### src/rtl/frame_deserializer.sv
// -----------------------------------------------------------------------------
// frame_deserializer
//
// Receives the byte stream produced by the upstream byte serializer. A frame is
// HEADER, NUM_CHANNELS data bytes and then FOOTER. Idle bytes may appear
// between frames.
//
// The block locks onto HEADER and emits each data byte together with its
// channel index. A complete frame reaches the parallel bus only after its
// footer byte has been checked. When the footer byte is wrong, the block
// raises a framing error and resynchronises.
//
// Ports
//   clk          system clock, rising edge
//   rst          asynchronous active-low reset (0 = reset)
//   din          byte stream input, one byte sampled per cycle
//   ch_data      most recently accepted data byte
//   ch_idx       channel index of ch_data
//   ch_valid     one-cycle pulse when ch_data/ch_idx are new
//   frame_data   last good frame, channel k at bits [8k+7:8k]
//   frame_valid  one-cycle pulse when frame_data has just been updated
//   frame_err    one-cycle pulse when the footer slot did not hold FOOTER
//   frame_cnt    good-frame count, wraps at 16 bits
//   err_cnt      framing-error count, saturates at 255
//   locked       high while inside a frame (PAYLOAD or CHECK_FOOTER)
// -----------------------------------------------------------------------------
module frame_deserializer #(
  parameter logic [7:0] HEADER       = 8'hAA,
  parameter logic [7:0] FOOTER       = 8'hFF,
  parameter int         NUM_CHANNELS = 16,
  parameter int         IDX_W        = 4
) (
  input  logic                        clk,
  input  logic                        rst,
  input  logic [7:0]                  din,
  output logic [7:0]                  ch_data,
  output logic [IDX_W-1:0]            ch_idx,
  output logic                        ch_valid,
  output logic [8*NUM_CHANNELS-1:0]   frame_data,
  output logic                        frame_valid,
  output logic                        frame_err,
  output logic [15:0]                 frame_cnt,
  output logic [7:0]                  err_cnt,
  output logic                        locked
);

  typedef enum logic [1:0] {
    HUNT         = 2'd0,
    PAYLOAD      = 2'd1,
    CHECK_FOOTER = 2'd2
  } state_t;

  localparam logic [IDX_W-1:0] LAST_IDX = IDX_W'(NUM_CHANNELS - 1);

  state_t           state_q, state_d;
  logic [IDX_W-1:0] idx_q, idx_d;
  logic [7:0]       stage_p0 [NUM_CHANNELS];
  logic             stage_we;
  logic             footer_good;
  logic             footer_bad;

  // Saturating increment for the error counter.
  function automatic logic [7:0] sat_inc8(input logic [7:0] v);
    sat_inc8 = (v == 8'hFF) ? v : v + 8'd1;
  endfunction

  // Next-state and per-cycle strobes.
  always_comb begin
    state_d     = state_q;
    idx_d       = idx_q;
    stage_we    = 1'b0;
    footer_good = 1'b0;
    footer_bad  = 1'b0;
    case (state_q)
      HUNT: begin
        if (din == HEADER) begin
          state_d = PAYLOAD;
          idx_d   = '0;
        end
      end
      PAYLOAD: begin
        // HEADER and FOOTER values are plain data here. The stream has no escaping.
        stage_we = 1'b1;
        if (idx_q == LAST_IDX) begin
          state_d = CHECK_FOOTER;
          idx_d   = '0;
        end else begin
          idx_d = idx_q + IDX_W'(1);
        end
      end
      CHECK_FOOTER: begin
        idx_d = '0;
        if (din == FOOTER) begin
          footer_good = 1'b1;
          state_d     = HUNT;
        end else begin
          footer_bad = 1'b1;
          // A HEADER in the footer slot starts the next frame at once, so no byte is lost.
          state_d    = (din == HEADER) ? PAYLOAD : HUNT;
        end
      end
      default: state_d = HUNT;
    endcase
  end

  // Stage p0: state, index and staging buffer.
  always_ff @(posedge clk or negedge rst) begin
    if (!rst) begin
      state_q <= HUNT;
      idx_q   <= '0;
      for (int k = 0; k < NUM_CHANNELS; k++) stage_p0[k] <= '0;
    end else begin
      state_q <= state_d;
      idx_q   <= idx_d;
      if (stage_we) stage_p0[idx_q] <= din;
    end
  end

  // Stage p1: registered per-byte and per-frame outputs.
  always_ff @(posedge clk or negedge rst) begin
    if (!rst) begin
      ch_data     <= '0;
      ch_idx      <= '0;
      ch_valid    <= 1'b0;
      frame_data  <= '0;
      frame_valid <= 1'b0;
      frame_err   <= 1'b0;
      frame_cnt   <= '0;
      err_cnt     <= '0;
    end else begin
      ch_valid    <= stage_we;
      frame_valid <= footer_good;
      frame_err   <= footer_bad;
      if (stage_we) begin
        ch_data <= din;
        ch_idx  <= idx_q;
      end
      if (footer_good) begin
        // The last data byte was written one edge earlier, so the whole buffer is complete.
        for (int k = 0; k < NUM_CHANNELS; k++) frame_data[8*k +: 8] <= stage_p0[k];
        frame_cnt <= frame_cnt + 16'd1;
      end
      if (footer_bad) err_cnt <= sat_inc8(err_cnt);
    end
  end

  assign locked = (state_q != HUNT);

endmodule

### config.mk
export PLATFORM = asap7
export DESIGN_NAME = frame_deserializer
export DESIGN_NICKNAME = d
export VERILOG_FILES = /design/src/rtl/frame_deserializer.sv
export SDC_FILE = /design/constraint.sdc
export NUM_CORES = 1
export LEC_CHECK = 0
export BUFFER_PORTS_ARGS = -buffer_cell BUFx3_ASAP7_75t_R
export CAP_MARGIN = 10
export CORE_ASPECT_RATIO = 0.9
export CORE_MARGIN = 1.2
export CORE_UTILIZATION = 40
export CORNER = TC
export DETAILED_ROUTE_END_ITERATION = 8
export GPL_TIMING_DRIVEN = 0
export PLACE_DENSITY_LB_ADDON = 0.2
export RECOVER_POWER = 100
export SYNTH_ARGS = -nofsm -noshare
export SYNTH_HDL_FRONTEND = slang
export SYNTH_SLANG_ARGS = --single-unit
### constraint.sdc
# times in ps, capacitances in fF
create_clock -name clk -period 440 [get_ports clk]
set_clock_uncertainty 20 [all_clocks]
set_input_delay 88 -clock clk [delete_from_list [all_inputs] [get_ports clk]]
set_output_delay 88 -clock clk [all_outputs]
set_load 10 [all_outputs]
# Word level (Yosys, flattened, before mapping)

Index checks and enable logic that the tools add are counted.

Register bits after elaboration: 301
Word-level logic and storage cells: 64
Input bits: 10
Output and inout bits: 168

Equality and inequality tests: 8
Muxes and demuxes: 16
Add/sub/neg operators: 3
Bitwise gates (word level): 2
$lt $le $gt $ge: 2
Reduce and logical (&&, ||, !) cells: 7

Operator list:

| operator              | count |
|---|---|
| $bwmux 128            | 1 |
| $demux 8 s4           | 1 |
| $eq 8x8->1 const B    | 3 |
| $add 16x1->16 const B | 1 |
| $pmux 4 s3            | 1 |
| $add 8x1->8 const B   | 1 |
| $mux 4                | 2 |
| $mux 8                | 1 |
| $mux 1                | 7 |
| $pmux 2 s3            | 1 |
| $reduce_and 2->1      | 3 |
| $ge 5x5->1 const B    | 1 |
| $lt 5x1->1 const B    | 1 |
| $not 4->5             | 1 |
| $add 4x1->4 const B   | 1 |
| $eq 4x4->1 const B    | 1 |
| $mux 2                | 2 |
| $ne 2x2->1 const B    | 2 |
| $reduce_bool 3->1     | 1 |
| $eq 2x1->1 const B    | 1 |
| $eq 2x2->1 const B    | 1 |
| $logic_not 2->1       | 1 |
| $reduce_bool 2->1     | 1 |
| $logic_and 1x1->1     | 1 |
| $not 1->1             | 1 |

# Depth between registers and ports, before layout

Gate-level depths: netlist (run 1).

Depth in word-level cells: 6
Mapped depth: 8

# Least setup slack after synthesis (run 1)

No wires, ideal clock.

Path kind: input -> register
Start point: input port din[5]
End point: register frame_cnt[8]
Data required time: 391.4 ps
Buffers on the path: 3
Cell stages on the path: 7
Setup time: 28.6 ps
Data arrival time: 283.2 ps
Setup slack: 108.2 ps
Cells stage by stage: BUFx3 > AND4x2 > AND4x1 > BUFx6f > BUFx12f > AND3x1 > XNOR2x1

Longest elaborated chain between the ends: 3

RTL lines:

| element              | RTL line | RTL |
|---|---|---|
| start, declared      | 35       | `input logic [7:0] din,` |
| $eq 8x8->1           | 93       | `if (din == FOOTER) begin` |
| $mux 1               | 93       |  |
| $mux 1               | 74       | `case (state_q)` |
| end signal, assigned | 141      | `frame_cnt <= frame_cnt + 16'd1;` |
| end, declared        | 42       | `output logic [15:0] frame_cnt,` |

Every way passes these cells.
A chain may end at the register's enable or synchronous reset.

==> flow_metrics.py, run 1 <==
metrics = {
    "pwr": {
        "leakagePower_nw": 186,
        "max-vdd-ir-drop_v": 0.00318,
        "powerDensity_nw_per_um2": 9230,
        "p_total_w": 0.00215,
    },
    "clock_tree": {
        "post_cts_resized": 0,
        "cts_setup_buffers": 0,
        "clock_path_buffers": 3,
        "clk_latency_ps": 89,
        "cts_tree": "done",
        "clk_pin_slew_worst_paths_ps": 16,
        "cts_hold_buf": 3,
        "numCtsBuffers": 18,
        "h-tree-depth": 1,
        "cts_num_sinks": 301,
        "cts_root_buf": "BUFx8",
    },
    "cells_and_area": {
        "mostFrequentLayoutCells": "DFFASRHQNx1, TIEHIx1, BUFx2",
        "drive_above_1_share": 0.303,
        "antenna_cells": 0,
        "stdcell_count": 1912,
        "nFillCells": 2555,
        "layout-area-overhead-vs-synth_pct": 18.4,
        "fin_nets": 1756,
    },
    "die": {
        "core_area_sq_um": 484,
        "io_pins": 178,
        "die_area_sq_um": 604,
        "die_h_um": 23.4,
        "start_util": 0.406,
        "rows": 77,
        "die_x_um": 25.8,
    },
    "logic_synthesis": {
        "syn_area_sq_um": 197,
        "yosysSeqAreaShare": 0.581,
        "synth_simple_gate_area_frac": 0.151,
        "yosysWarnings": 1,
        "synth-xor-area-share": 0.0134,
        "synth_compound_area_frac": 0.159,
        "netlist_instances": 1251,
        "avgSynthCellArea_sq_um": 0.157,
        "synth_comb_area_leader": "compound AO/OA/AOI/OAI gates",
        "synth_fa_ha_area_frac": 0,
        "ys_ff_latch": 301,
        "ys_types": 32,
    },
    "worst_hold_path": {
        "worstHoldPathType": "input port to flop",
        "min_path_cells": 3,
        "hold_start": "din[1]",
    },
    "setup_path": {
        "cpMaxStageDelayCell": "BUFx3",
        "worstSetupStartpoint": "rst",
        "cp_common_cell": "BUFx2",
        "reg2regPathDepth": 8,
        "crit_required_ps": 532,
        "slowest_delay_ps": 98,
        "path_class": "input port to asynchronous set/reset pin",
        "crit_path_cell_trace": "BUFx2, BUFx2, BUFx2, BUFx24, BUFx3",
        "crit_path_end_kind": "asynchronous set/reset pin",
        "crit_fanout": 93,
        "reg2reg_slack_ps": 53,
        "critPathLaunchType": "input port",
        "regToRegStartpoint": "state_q[1]",
        "critPathArrivalTime_ps": 490,
    },
    "timing": {
        "final_max_slew_viol_count": 107,
        "period_needed_ps": 397,
        "rsz0062_at_grt": "no",
        "final_hold_viol_count": 0,
        "final-setup-viol-count": 0,
        "fmax_mhz": 2520,
        "slew_headroom": -0.163,
        "period_share": 0.903,
        "worst_slew_pin_slew_ps": 372,
    },
    "detailed_routing": {
        "drt-wirelength-per-cell_um": 2.30,
        "ant_nets": 0,
        "vias": 12800,
        "drt_iter0_markers": 301,
        "wl_um": 4390,
        "drtPass1Iterations": 4,
        "drc": 0,
        "viasPerCell": 6.72,
    },
    "grt": {
        "grt_usage": 0.0856,
        "gr-total-overflow": 0,
        "grt_max_degree": 94,
        "grt_pass1_wl_um": 6650,
        "grt_pass1_vias": 11500,
    },
    "place": {
        "place_inst": 1877,
        "place_congestion": 0.568,
        "place_hpwl_um": 3050,
        "numPortBuffers": 169,
    },
    "outcome": {
        "violations": "max-slew violations",
        "status": "finished, violations left",
    },
    "run": {
        "cap_viol_max_count": 0,
    },
}
flip-flops by register name (all words and copies together), names as in the netlist:
signal / cells
ch_idx: 4
frame_cnt: 16
idx_q: 4
frame_err: 1
state_q: 2
ch_valid: 1
frame_data: 128
stage_p0: 128
ch_data: 8
err_cnt: 8
frame_valid: 1
critical path: cells and delay by family:
family	cells	cell delay, ps
buffers and inverters	5	285
path summary, 6_finish.rpt:
kind                             endpoint
max                           stage_p0[0]
min                          stage_p0[65]
max reg2reg                frame_data[65]
min reg2reg                     ch_idx[3]
max in group clk                   locked
min in group asynchronous  frame_data[30]
kinds of logic after synthesis:
kind of cell | Yosys count
compound gates | 306
xor+xnor | 16
buf+inv | 298
flops | 301
other cells | 1
simple gates | 329
routing by layer:
layer	routed length, um	GRT usage	vias up	share of wire
M5	132	0.0175	0	0.030
M3	2070	0.166	669	0.47
M7	0	0	-	0
M2	1820	0.217	7438	0.41
M1	-	-	4590	-
M6	0	0	0	0
M4	375	0.0212	144	0.085
Yosys cell counts:
cell | number | area [sq um]
DFFASRHQNx1 | 301 | 114
NAND2x1 | 218 | 19.1
INVx1 | 210 | 9.19
OA21x2 | 209 | 21.3
AO21x1 | 59 | 5.16
AND3x1 | 44 | 3.85
BUFx3 | 36 | 3.15
BUFx2 | 29 | 2.11
AOI21x1 | 21 | 2.45
AND4x1 | 13 | 1.33
BUFx12f | 12 | 3.15
OAI21x1 | 12 | 1.40
XNOR2x2 | 12 | 1.92
OR4x1 | 11 | 1.12
AND2x2 | 10 | 0.875
NOR2x1 | 10 | 0.875
OR5x1 | 9 | 1.05
BUFx6f | 8 | 1.17
OR3x1 | 5 | 0.437
OR2x2 | 4 | 0.350
XNOR2x1 | 4 | 0.700
AND5x1 | 2 | 0.233
AOI22x1 | 2 | 0.292
INVx2 | 2 | 0.117
AND4x2 | 1 | 0.117
AO211x2 | 1 | 0.233
AOI211x1 | 1 | 0.175
BUFx4f | 1 | 0.117
NOR2x2 | 1 | 0.146
NOR3x1 | 1 | 0.160
OA211x2 | 1 | 0.117
TIEHIx1 | 1 | 0.0437
where the power goes:
part / total, W / switching (W) / internal (W)
Sequential: 0.000931 / 0.000129 / 0.000801
Combinational: 0.000596 / 0.000351 / 0.000244
Clock: 0.000621 / 0.000283 / 0.000338
Total: 0.00215 / 0.000764 / 0.00138
area by class of cell:
| type | instances | area [sq um] | share of cell area |
|---|---|---|---|
| Buffer | 86 | 7.73 | 0.0332 |
| Sequential cell | 301 | 114 | 0.490 |
| Clock inverter | 4 | 0.335 | 0.00144 |
| Inverter | 212 | 9.27 | 0.0398 |
| Timing Repair Buffer | 175 | 13.2 | 0.0565 |
| Tie cell | 301 | 13.2 | 0.0566 |
| Clock buffer | 28 | 7.09 | 0.0304 |
| Tap cell | 154 | 4.49 | 0.0193 |
| Multi-Input combinational cell | 651 | 63.4 | 0.272 |
stage by stage:
stage          hold slack [ps]  worst slack, ps   util  TNS, ps  cell area [sq um]
3_5_place_dp              38.3             75.8  0.476        0                230
6_report                  7.97             42.7  0.481        0                233
4_1_cts                   3.34             49.5  0.492        0                238
3_3_place_gp              36.9            -69.3  0.473   -12351                229
2_1_floorplan             35.2              108      -        0                210
5_1_grt                   2.68             26.2  0.481        0                233
Power figures use the tool's default switching activity.
==> run 2, diff against run 1 <==
BUFFER_PORTS_ARGS = unset   (was -buffer_cell BUFx3_ASAP7_75t_R)
DONT_BUFFER_PORTS = 1   (was unset)
==> run 2 against run 1 <==
  * The flow finishes with violations (max-capacitance violations, max-slew violations)
  * Combinational power is 4.9% lower
  * Total power fell by 1.7%
  * Largest cell class unchanged
  * Via count is 5.1% lower
  * Routed wire length shrank 0.48%
  * Sequential power is essentially flat
  * Cell count shrank 9.0%
  * Fmax increased by 1.5%
  * Critical endpoint is now locked
  * Worst hold slack lost 1.0 ps
  * Sequential cell count is the same
  * Setup slack improved by 6.0 ps
  * Clock power fell by 1%
==> flow_metrics.py, run 2 (synthesized netlist as in run 1, its figures left out) <==
metrics = {
    "die": {
        "rows": 77,
        "die_h_um": 23.4,
        "io_pins": 178,
        "die_x_um": 25.8,
        "die_area_sq_um": 604,
        "core_area_sq_um": 484,
        "start_util": 0.406,
    },
    "timing": {
        "slew_headroom": -0.784,
        "fmax_mhz": 2560,
        "rsz0062_at_grt": "no",
        "final_hold_viol_count": 0,
        "period_needed_ps": 391,
        "final_max_slew_viol_count": 254,
        "period_share": 0.889,
        "hold_ws_ps": 6.94,
        "final-setup-viol-count": 0,
        "fin_tns_setup_ps": 0,
        "worst_slew_pin_slew_ps": 571,
    },
    "cells_and_area": {
        "drive_above_1_share": 0.226,
        "layout-area-overhead-vs-synth_pct": 11.8,
        "seq_area_sq_um": 114,
        "top_regs": "frame_data: 128 flops, stage_p0: 128 flops, frame_cnt: 16 flops",
        "fin_util": 0.454,
        "antenna_cells": 0,
        "multi_input_area_sq_um": 63.4,
        "fin_nets": 1586,
        "stdcell_count": 1739,
        "mostFrequentLayoutCells": "DFFASRHQNx1, TIEHIx1, NAND2x1",
        "nFillCells": 2443,
        "stdcell_area_sq_um": 220,
    },
    "clock_tree": {
        "post_cts_resized": 0,
        "clk_pin_slew_worst_paths_ps": 17,
        "cts_num_sinks": 301,
        "h-tree-depth": 1,
        "cts_hold_buf": 1,
        "cts_tree": "done",
        "cts_setup_buffers": 0,
        "clk_latency_ps": 91,
        "numCtsBuffers": 18,
        "clock_path_buffers": 3,
        "cts_root_buf": "BUFx8",
    },
    "pwr": {
        "p_sw_w": 0.000756,
        "switching_share": 0.359,
        "powerDensity_nw_per_um2": 9600,
        "seqPwrFrac": 0.441,
        "leakagePower_nw": 163,
        "max-vdd-ir-drop_v": 0.00304,
        "p_int_w": 0.00135,
        "share_comb_of_total_power": 0.269,
        "clock_power_share": 0.291,
    },
    "outcome": {
        "violations": "max-capacitance violations, max-slew violations",
        "status": "finished, violations left",
    },
    "grt": {
        "grt_usage": 0.0845,
        "grt_pass1_wl_um": 6490,
        "gr-total-overflow": 0,
        "grt_pass1_vias": 10600,
        "grt_max_degree": 302,
    },
    "setup_path": {
        "crit_required_ps": 332,
        "crit_path_end_kind": "output port",
        "reg2reg_to": "frame_data[67]",
        "crit_fanout": 10,
        "reg2regPathDepth": 8,
        "critPathArrivalTime_ps": 283,
        "regToRegStartpoint": "state_q[1]",
        "critPathLaunchType": "flop",
        "endpoint": "locked",
        "path_class": "flop to output port",
        "reg2reg_slack_ps": 51,
        "worstSetupStartpoint": "state_q[0]",
    },
    "place": {
        "placed_area_sq_um": 214,
        "numPortBuffers": 0,
        "place_congestion": 0.563,
        "place_hpwl_um": 2920,
        "place_inst": 1705,
    },
    "detailed_routing": {
        "drt-wirelength-per-cell_um": 2.51,
        "vias": 12200,
        "drtPass1Iterations": 4,
        "wl_um": 4370,
        "viasPerCell": 7.01,
        "ant_nets": 0,
        "drc": 0,
        "drt_iter0_markers": 295,
    },
    "run": {
        "cap_viol_max_count": 2,
    },
    "worst_hold_path": {
        "worstHoldPathType": "input port to flop",
    },
}
## run 2: cell count changes in the layout (fill, tap and decap cells not counted), sizes merged
cell     change
INV          -1
CKINVDC      +1
BUF        -173
## run 2: layout make-up
cell class	instances	share of cell area
Buffer	86	0.0343
Clock buffer	25	0.0309
Clock inverter	4	0.00259
Inverter	212	0.0422
Multi-Input combinational cell	651	0.289
Sequential cell	301	0.519
Tap cell	154	0.0204
Tie cell	301	0.0599
Timing Repair Buffer	5	0.00166
## run 2: power by group through the flow
stage          sequential, W  combinational (W)  clock, W
4_1_cts             0.000930           0.000554  0.000621
3_5_place_dp        0.000944           0.000551         0
6_report            0.000929           0.000567  0.000613
5_1_grt             0.000939           0.000597  0.000642
2_1_floorplan       0.000929           0.000502         0
3_3_place_gp        0.000943           0.000546         0
## run 2: critical path, stage by stage, from the launching register on
cell and delay (ps):
DFFASRHQNx1 61, BUFx2 34, BUFx2 37, NAND2x1 61
## run 2: worst min-delay path by stage
stage	startpoint	end	slack [ps]	cells past startpoint
after floorplan	ch_idx[3]	ch_idx[3]	35	1
after global placement	ch_idx[3]	ch_idx[3]	37	1
after detailed placement	ch_idx[3]	ch_idx[3]	37	1
after CTS	rst	frame_err	-40	0
after global routing	din[1]	stage_p0[89]	0.5	2
final	din[1]	stage_p0[89]	7	2
## run 2: per-layer routing
metal / up-vias / share of wire / wire [um] / GRT usage
M1: 4247 / - / - / -
M2: 7085 / 0.40 / 1740 / 0.211
M3: 704 / 0.47 / 2060 / 0.161
M4: 151 / 0.10 / 438 / 0.0293
M5: 0 / 0.031 / 135 / 0.0152
M6: 0 / 0 / 0 / 0
M7: - / 0 / 0 / 0
## run 2: through the flow
stage               worst slack (ps)  power [W]
detailed placement              73.3    0.00149
global placement                74.5    0.00149
global route                    33.9    0.00218
finish                          48.8    0.00211
floorplan                        108    0.00143
CTS                             44.6    0.00211
==> run 3, diff against run 2 <==
RECOVER_POWER = 50   (was 100)
==> run 3 against run 2 <==
  * The flow still finishes with violations (max-capacitance violations, max-slew violations)
  * Combinational power hardly changed
  * Register-to-register slack worse by 13 ps
  * Clock power hardly changed
  * Highest routed layer unchanged
==> flow_metrics.py, run 3 (synthesized netlist as in run 1, its figures left out) <==
metrics = {
    "outcome": {
        "status": "finished, violations left",
        "violations": "max-capacitance violations, max-slew violations",
    },
    "timing": {
        "fin_tns_setup_ps": 0,
        "fin_ws_ps": 38.9,
        "period_needed_ps": 401,
        "period_share": 0.912,
        "final_hold_viol_count": 0,
        "slew_headroom": -0.740,
        "final_max_slew_viol_count": 285,
        "fmax_mhz": 2490,
        "final-setup-viol-count": 0,
        "rsz0062_at_grt": "no",
        "worst_slew_pin_slew_ps": 557,
    },
    "setup_path": {
        "critPathTopFamily": "buffers and inverters",
        "cpMaxStageDelayCell": "BUFx2",
        "worstSetupStartpoint": "state_q[1]",
        "cp_common_cell": "BUFx2",
        "critPathLaunchType": "flop",
        "crit_fanout": 10,
        "regToRegStartpoint": "state_q[1]",
        "crit_required_ps": 502,
        "critPathArrivalTime_ps": 463,
        "crit_path_cell_trace": "BUFx2, INVx1, AND4x1, BUFx2, BUFx2, BUFx2, NAND2x1, OA21x2",
        "path_class": "flop to flop",
        "worstPathBufferInverterCount": 5,
        "slowest_delay_ps": 76,
        "crit_path_end_kind": "flop",
    },
    "detailed_routing": {
        "m2Wirelength_um": 1730,
        "viasPerCell": 7.00,
        "ant_nets": 0,
        "drc": 0,
        "drt-wirelength-per-cell_um": 2.51,
        "drt_iter0_markers": 315,
        "wl_um": 4360,
        "drtPass1Iterations": 4,
        "vias": 12200,
        "dr_wl_m4_um": 443,
        "routed-wl-m3_um": 2050,
    },
    "pwr": {
        "leakagePower_nw": 168,
        "powerDensity_nw_per_um2": 9550,
        "max-vdd-ir-drop_v": 0.00303,
    },
    "worst_hold_path": {
        "hold_start": "din[1]",
        "worstHoldPathType": "input port to flop",
    },
    "cells_and_area": {
        "top_regs": "frame_data: 128 flops, stage_p0: 128 flops, frame_cnt: 16 flops",
        "mostFrequentLayoutCells": "DFFASRHQNx1, TIEHIx1, NAND2x1",
        "drive_above_1_share": 0.226,
        "nFillCells": 2432,
        "stdcell_count": 1739,
        "fin_util": 0.457,
        "stdcell_area_sq_um": 221,
        "antenna_cells": 0,
        "layout-area-overhead-vs-synth_pct": 12.4,
        "fin_nets": 1586,
    },
    "grt": {
        "gr-total-overflow": 0,
        "grt_pass1_vias": 10600,
        "grt_pass1_wl_um": 6490,
        "grt_usage": 0.0845,
        "grt_max_degree": 302,
    },
    "run": {
        "cap_viol_max_count": 2,
    },
    "clock_tree": {
        "cts_num_sinks": 301,
        "cts_setup_buffers": 0,
        "clock_path_buffers": 3,
        "clk_pin_slew_worst_paths_ps": 17,
        "h-tree-depth": 1,
        "numCtsBuffers": 18,
        "cts_tree": "done",
        "clk_latency_ps": 91,
        "cts_root_buf": "BUFx8",
    },
    "die": {
        "core_area_sq_um": 484,
        "rows": 77,
        "die_x_um": 25.8,
        "start_util": 0.406,
        "die_h_um": 23.4,
        "die_area_sq_um": 604,
        "io_pins": 178,
    },
    "place": {
        "placed_area_sq_um": 214,
        "place_hpwl_um": 2920,
        "post-place-ws_ps": 73.3,
        "numPortBuffers": 0,
        "place_inst": 1705,
        "place_congestion": 0.563,
    },
}
==> run 3: path summary, 6_finish.rpt <==
| check | end | cells past startpoint | slack (ps) |
|---|---|---|---|
| setup / recovery | frame_data[12] | 8 | 39 |
| hold / removal | stage_p0[89] | 2 | 7 |
| setup reg to reg | frame_data[12] | 8 | 39 |
| hold reg to reg | ch_idx[3] | 1 | 37 |
| max in group asynchronous | stage_p0[79] | 2 | 161 |
| min in group asynchronous | frame_err | 2 | 41 |
==> run 3: area by class of cell <==
cell class              count  area (sq um)  share of cell area
inverters                 212          9.27              0.0420
well taps                 154          4.49              0.0203
tie cells                 301          13.2              0.0596
clock inverters             4         0.569             0.00257
flip-flops and latches    301           114               0.516
clock buffers              25          6.79              0.0307
multi-input cells         651          63.4               0.287
repair buffers              5         0.365             0.00165
plain buffers              86          8.82              0.0399
==> run 3: layer usage <==
| metal | global-route usage | vias up | share of wire |
|---|---|---|---|
| M6 | 0 | 0 | 0 |
| M5 | 0.0152 | 0 | 0.031 |
| M2 | 0.211 | 7076 | 0.40 |
| M1 | - | 4247 | - |
| M3 | 0.161 | 704 | 0.47 |
| M7 | 0 | - | 0 |
| M4 | 0.0293 | 154 | 0.10 |
==> run 3: timing repair <==
| action | 4_1_cts | 5_1_grt |
|---|---|---|
| gates resized for setup | 0 | 0 |
| endpoints found under the hold margin | 302 | 64 |
| hold buffers | 1 | 2 |
==> run 3: power breakdown <==
| group | internal, W | switching (W) |
|---|---|---|
| Clock | 0.000328 | 0.000285 |
| Combinational | 0.000224 | 0.000344 |
| Sequential | 0.000802 | 0.000128 |
| Total | 0.00135 | 0.000756 |
==> run 3: stage by stage <==
step	hold slack, ps	total power, W
finish	6.92	0.00211
global placement	37.1	0.00149
detailed placement	37.3	0.00149
global route	0.457	0.00218
CTS	-39.5	0.00211
floorplan	35.2	0.00143
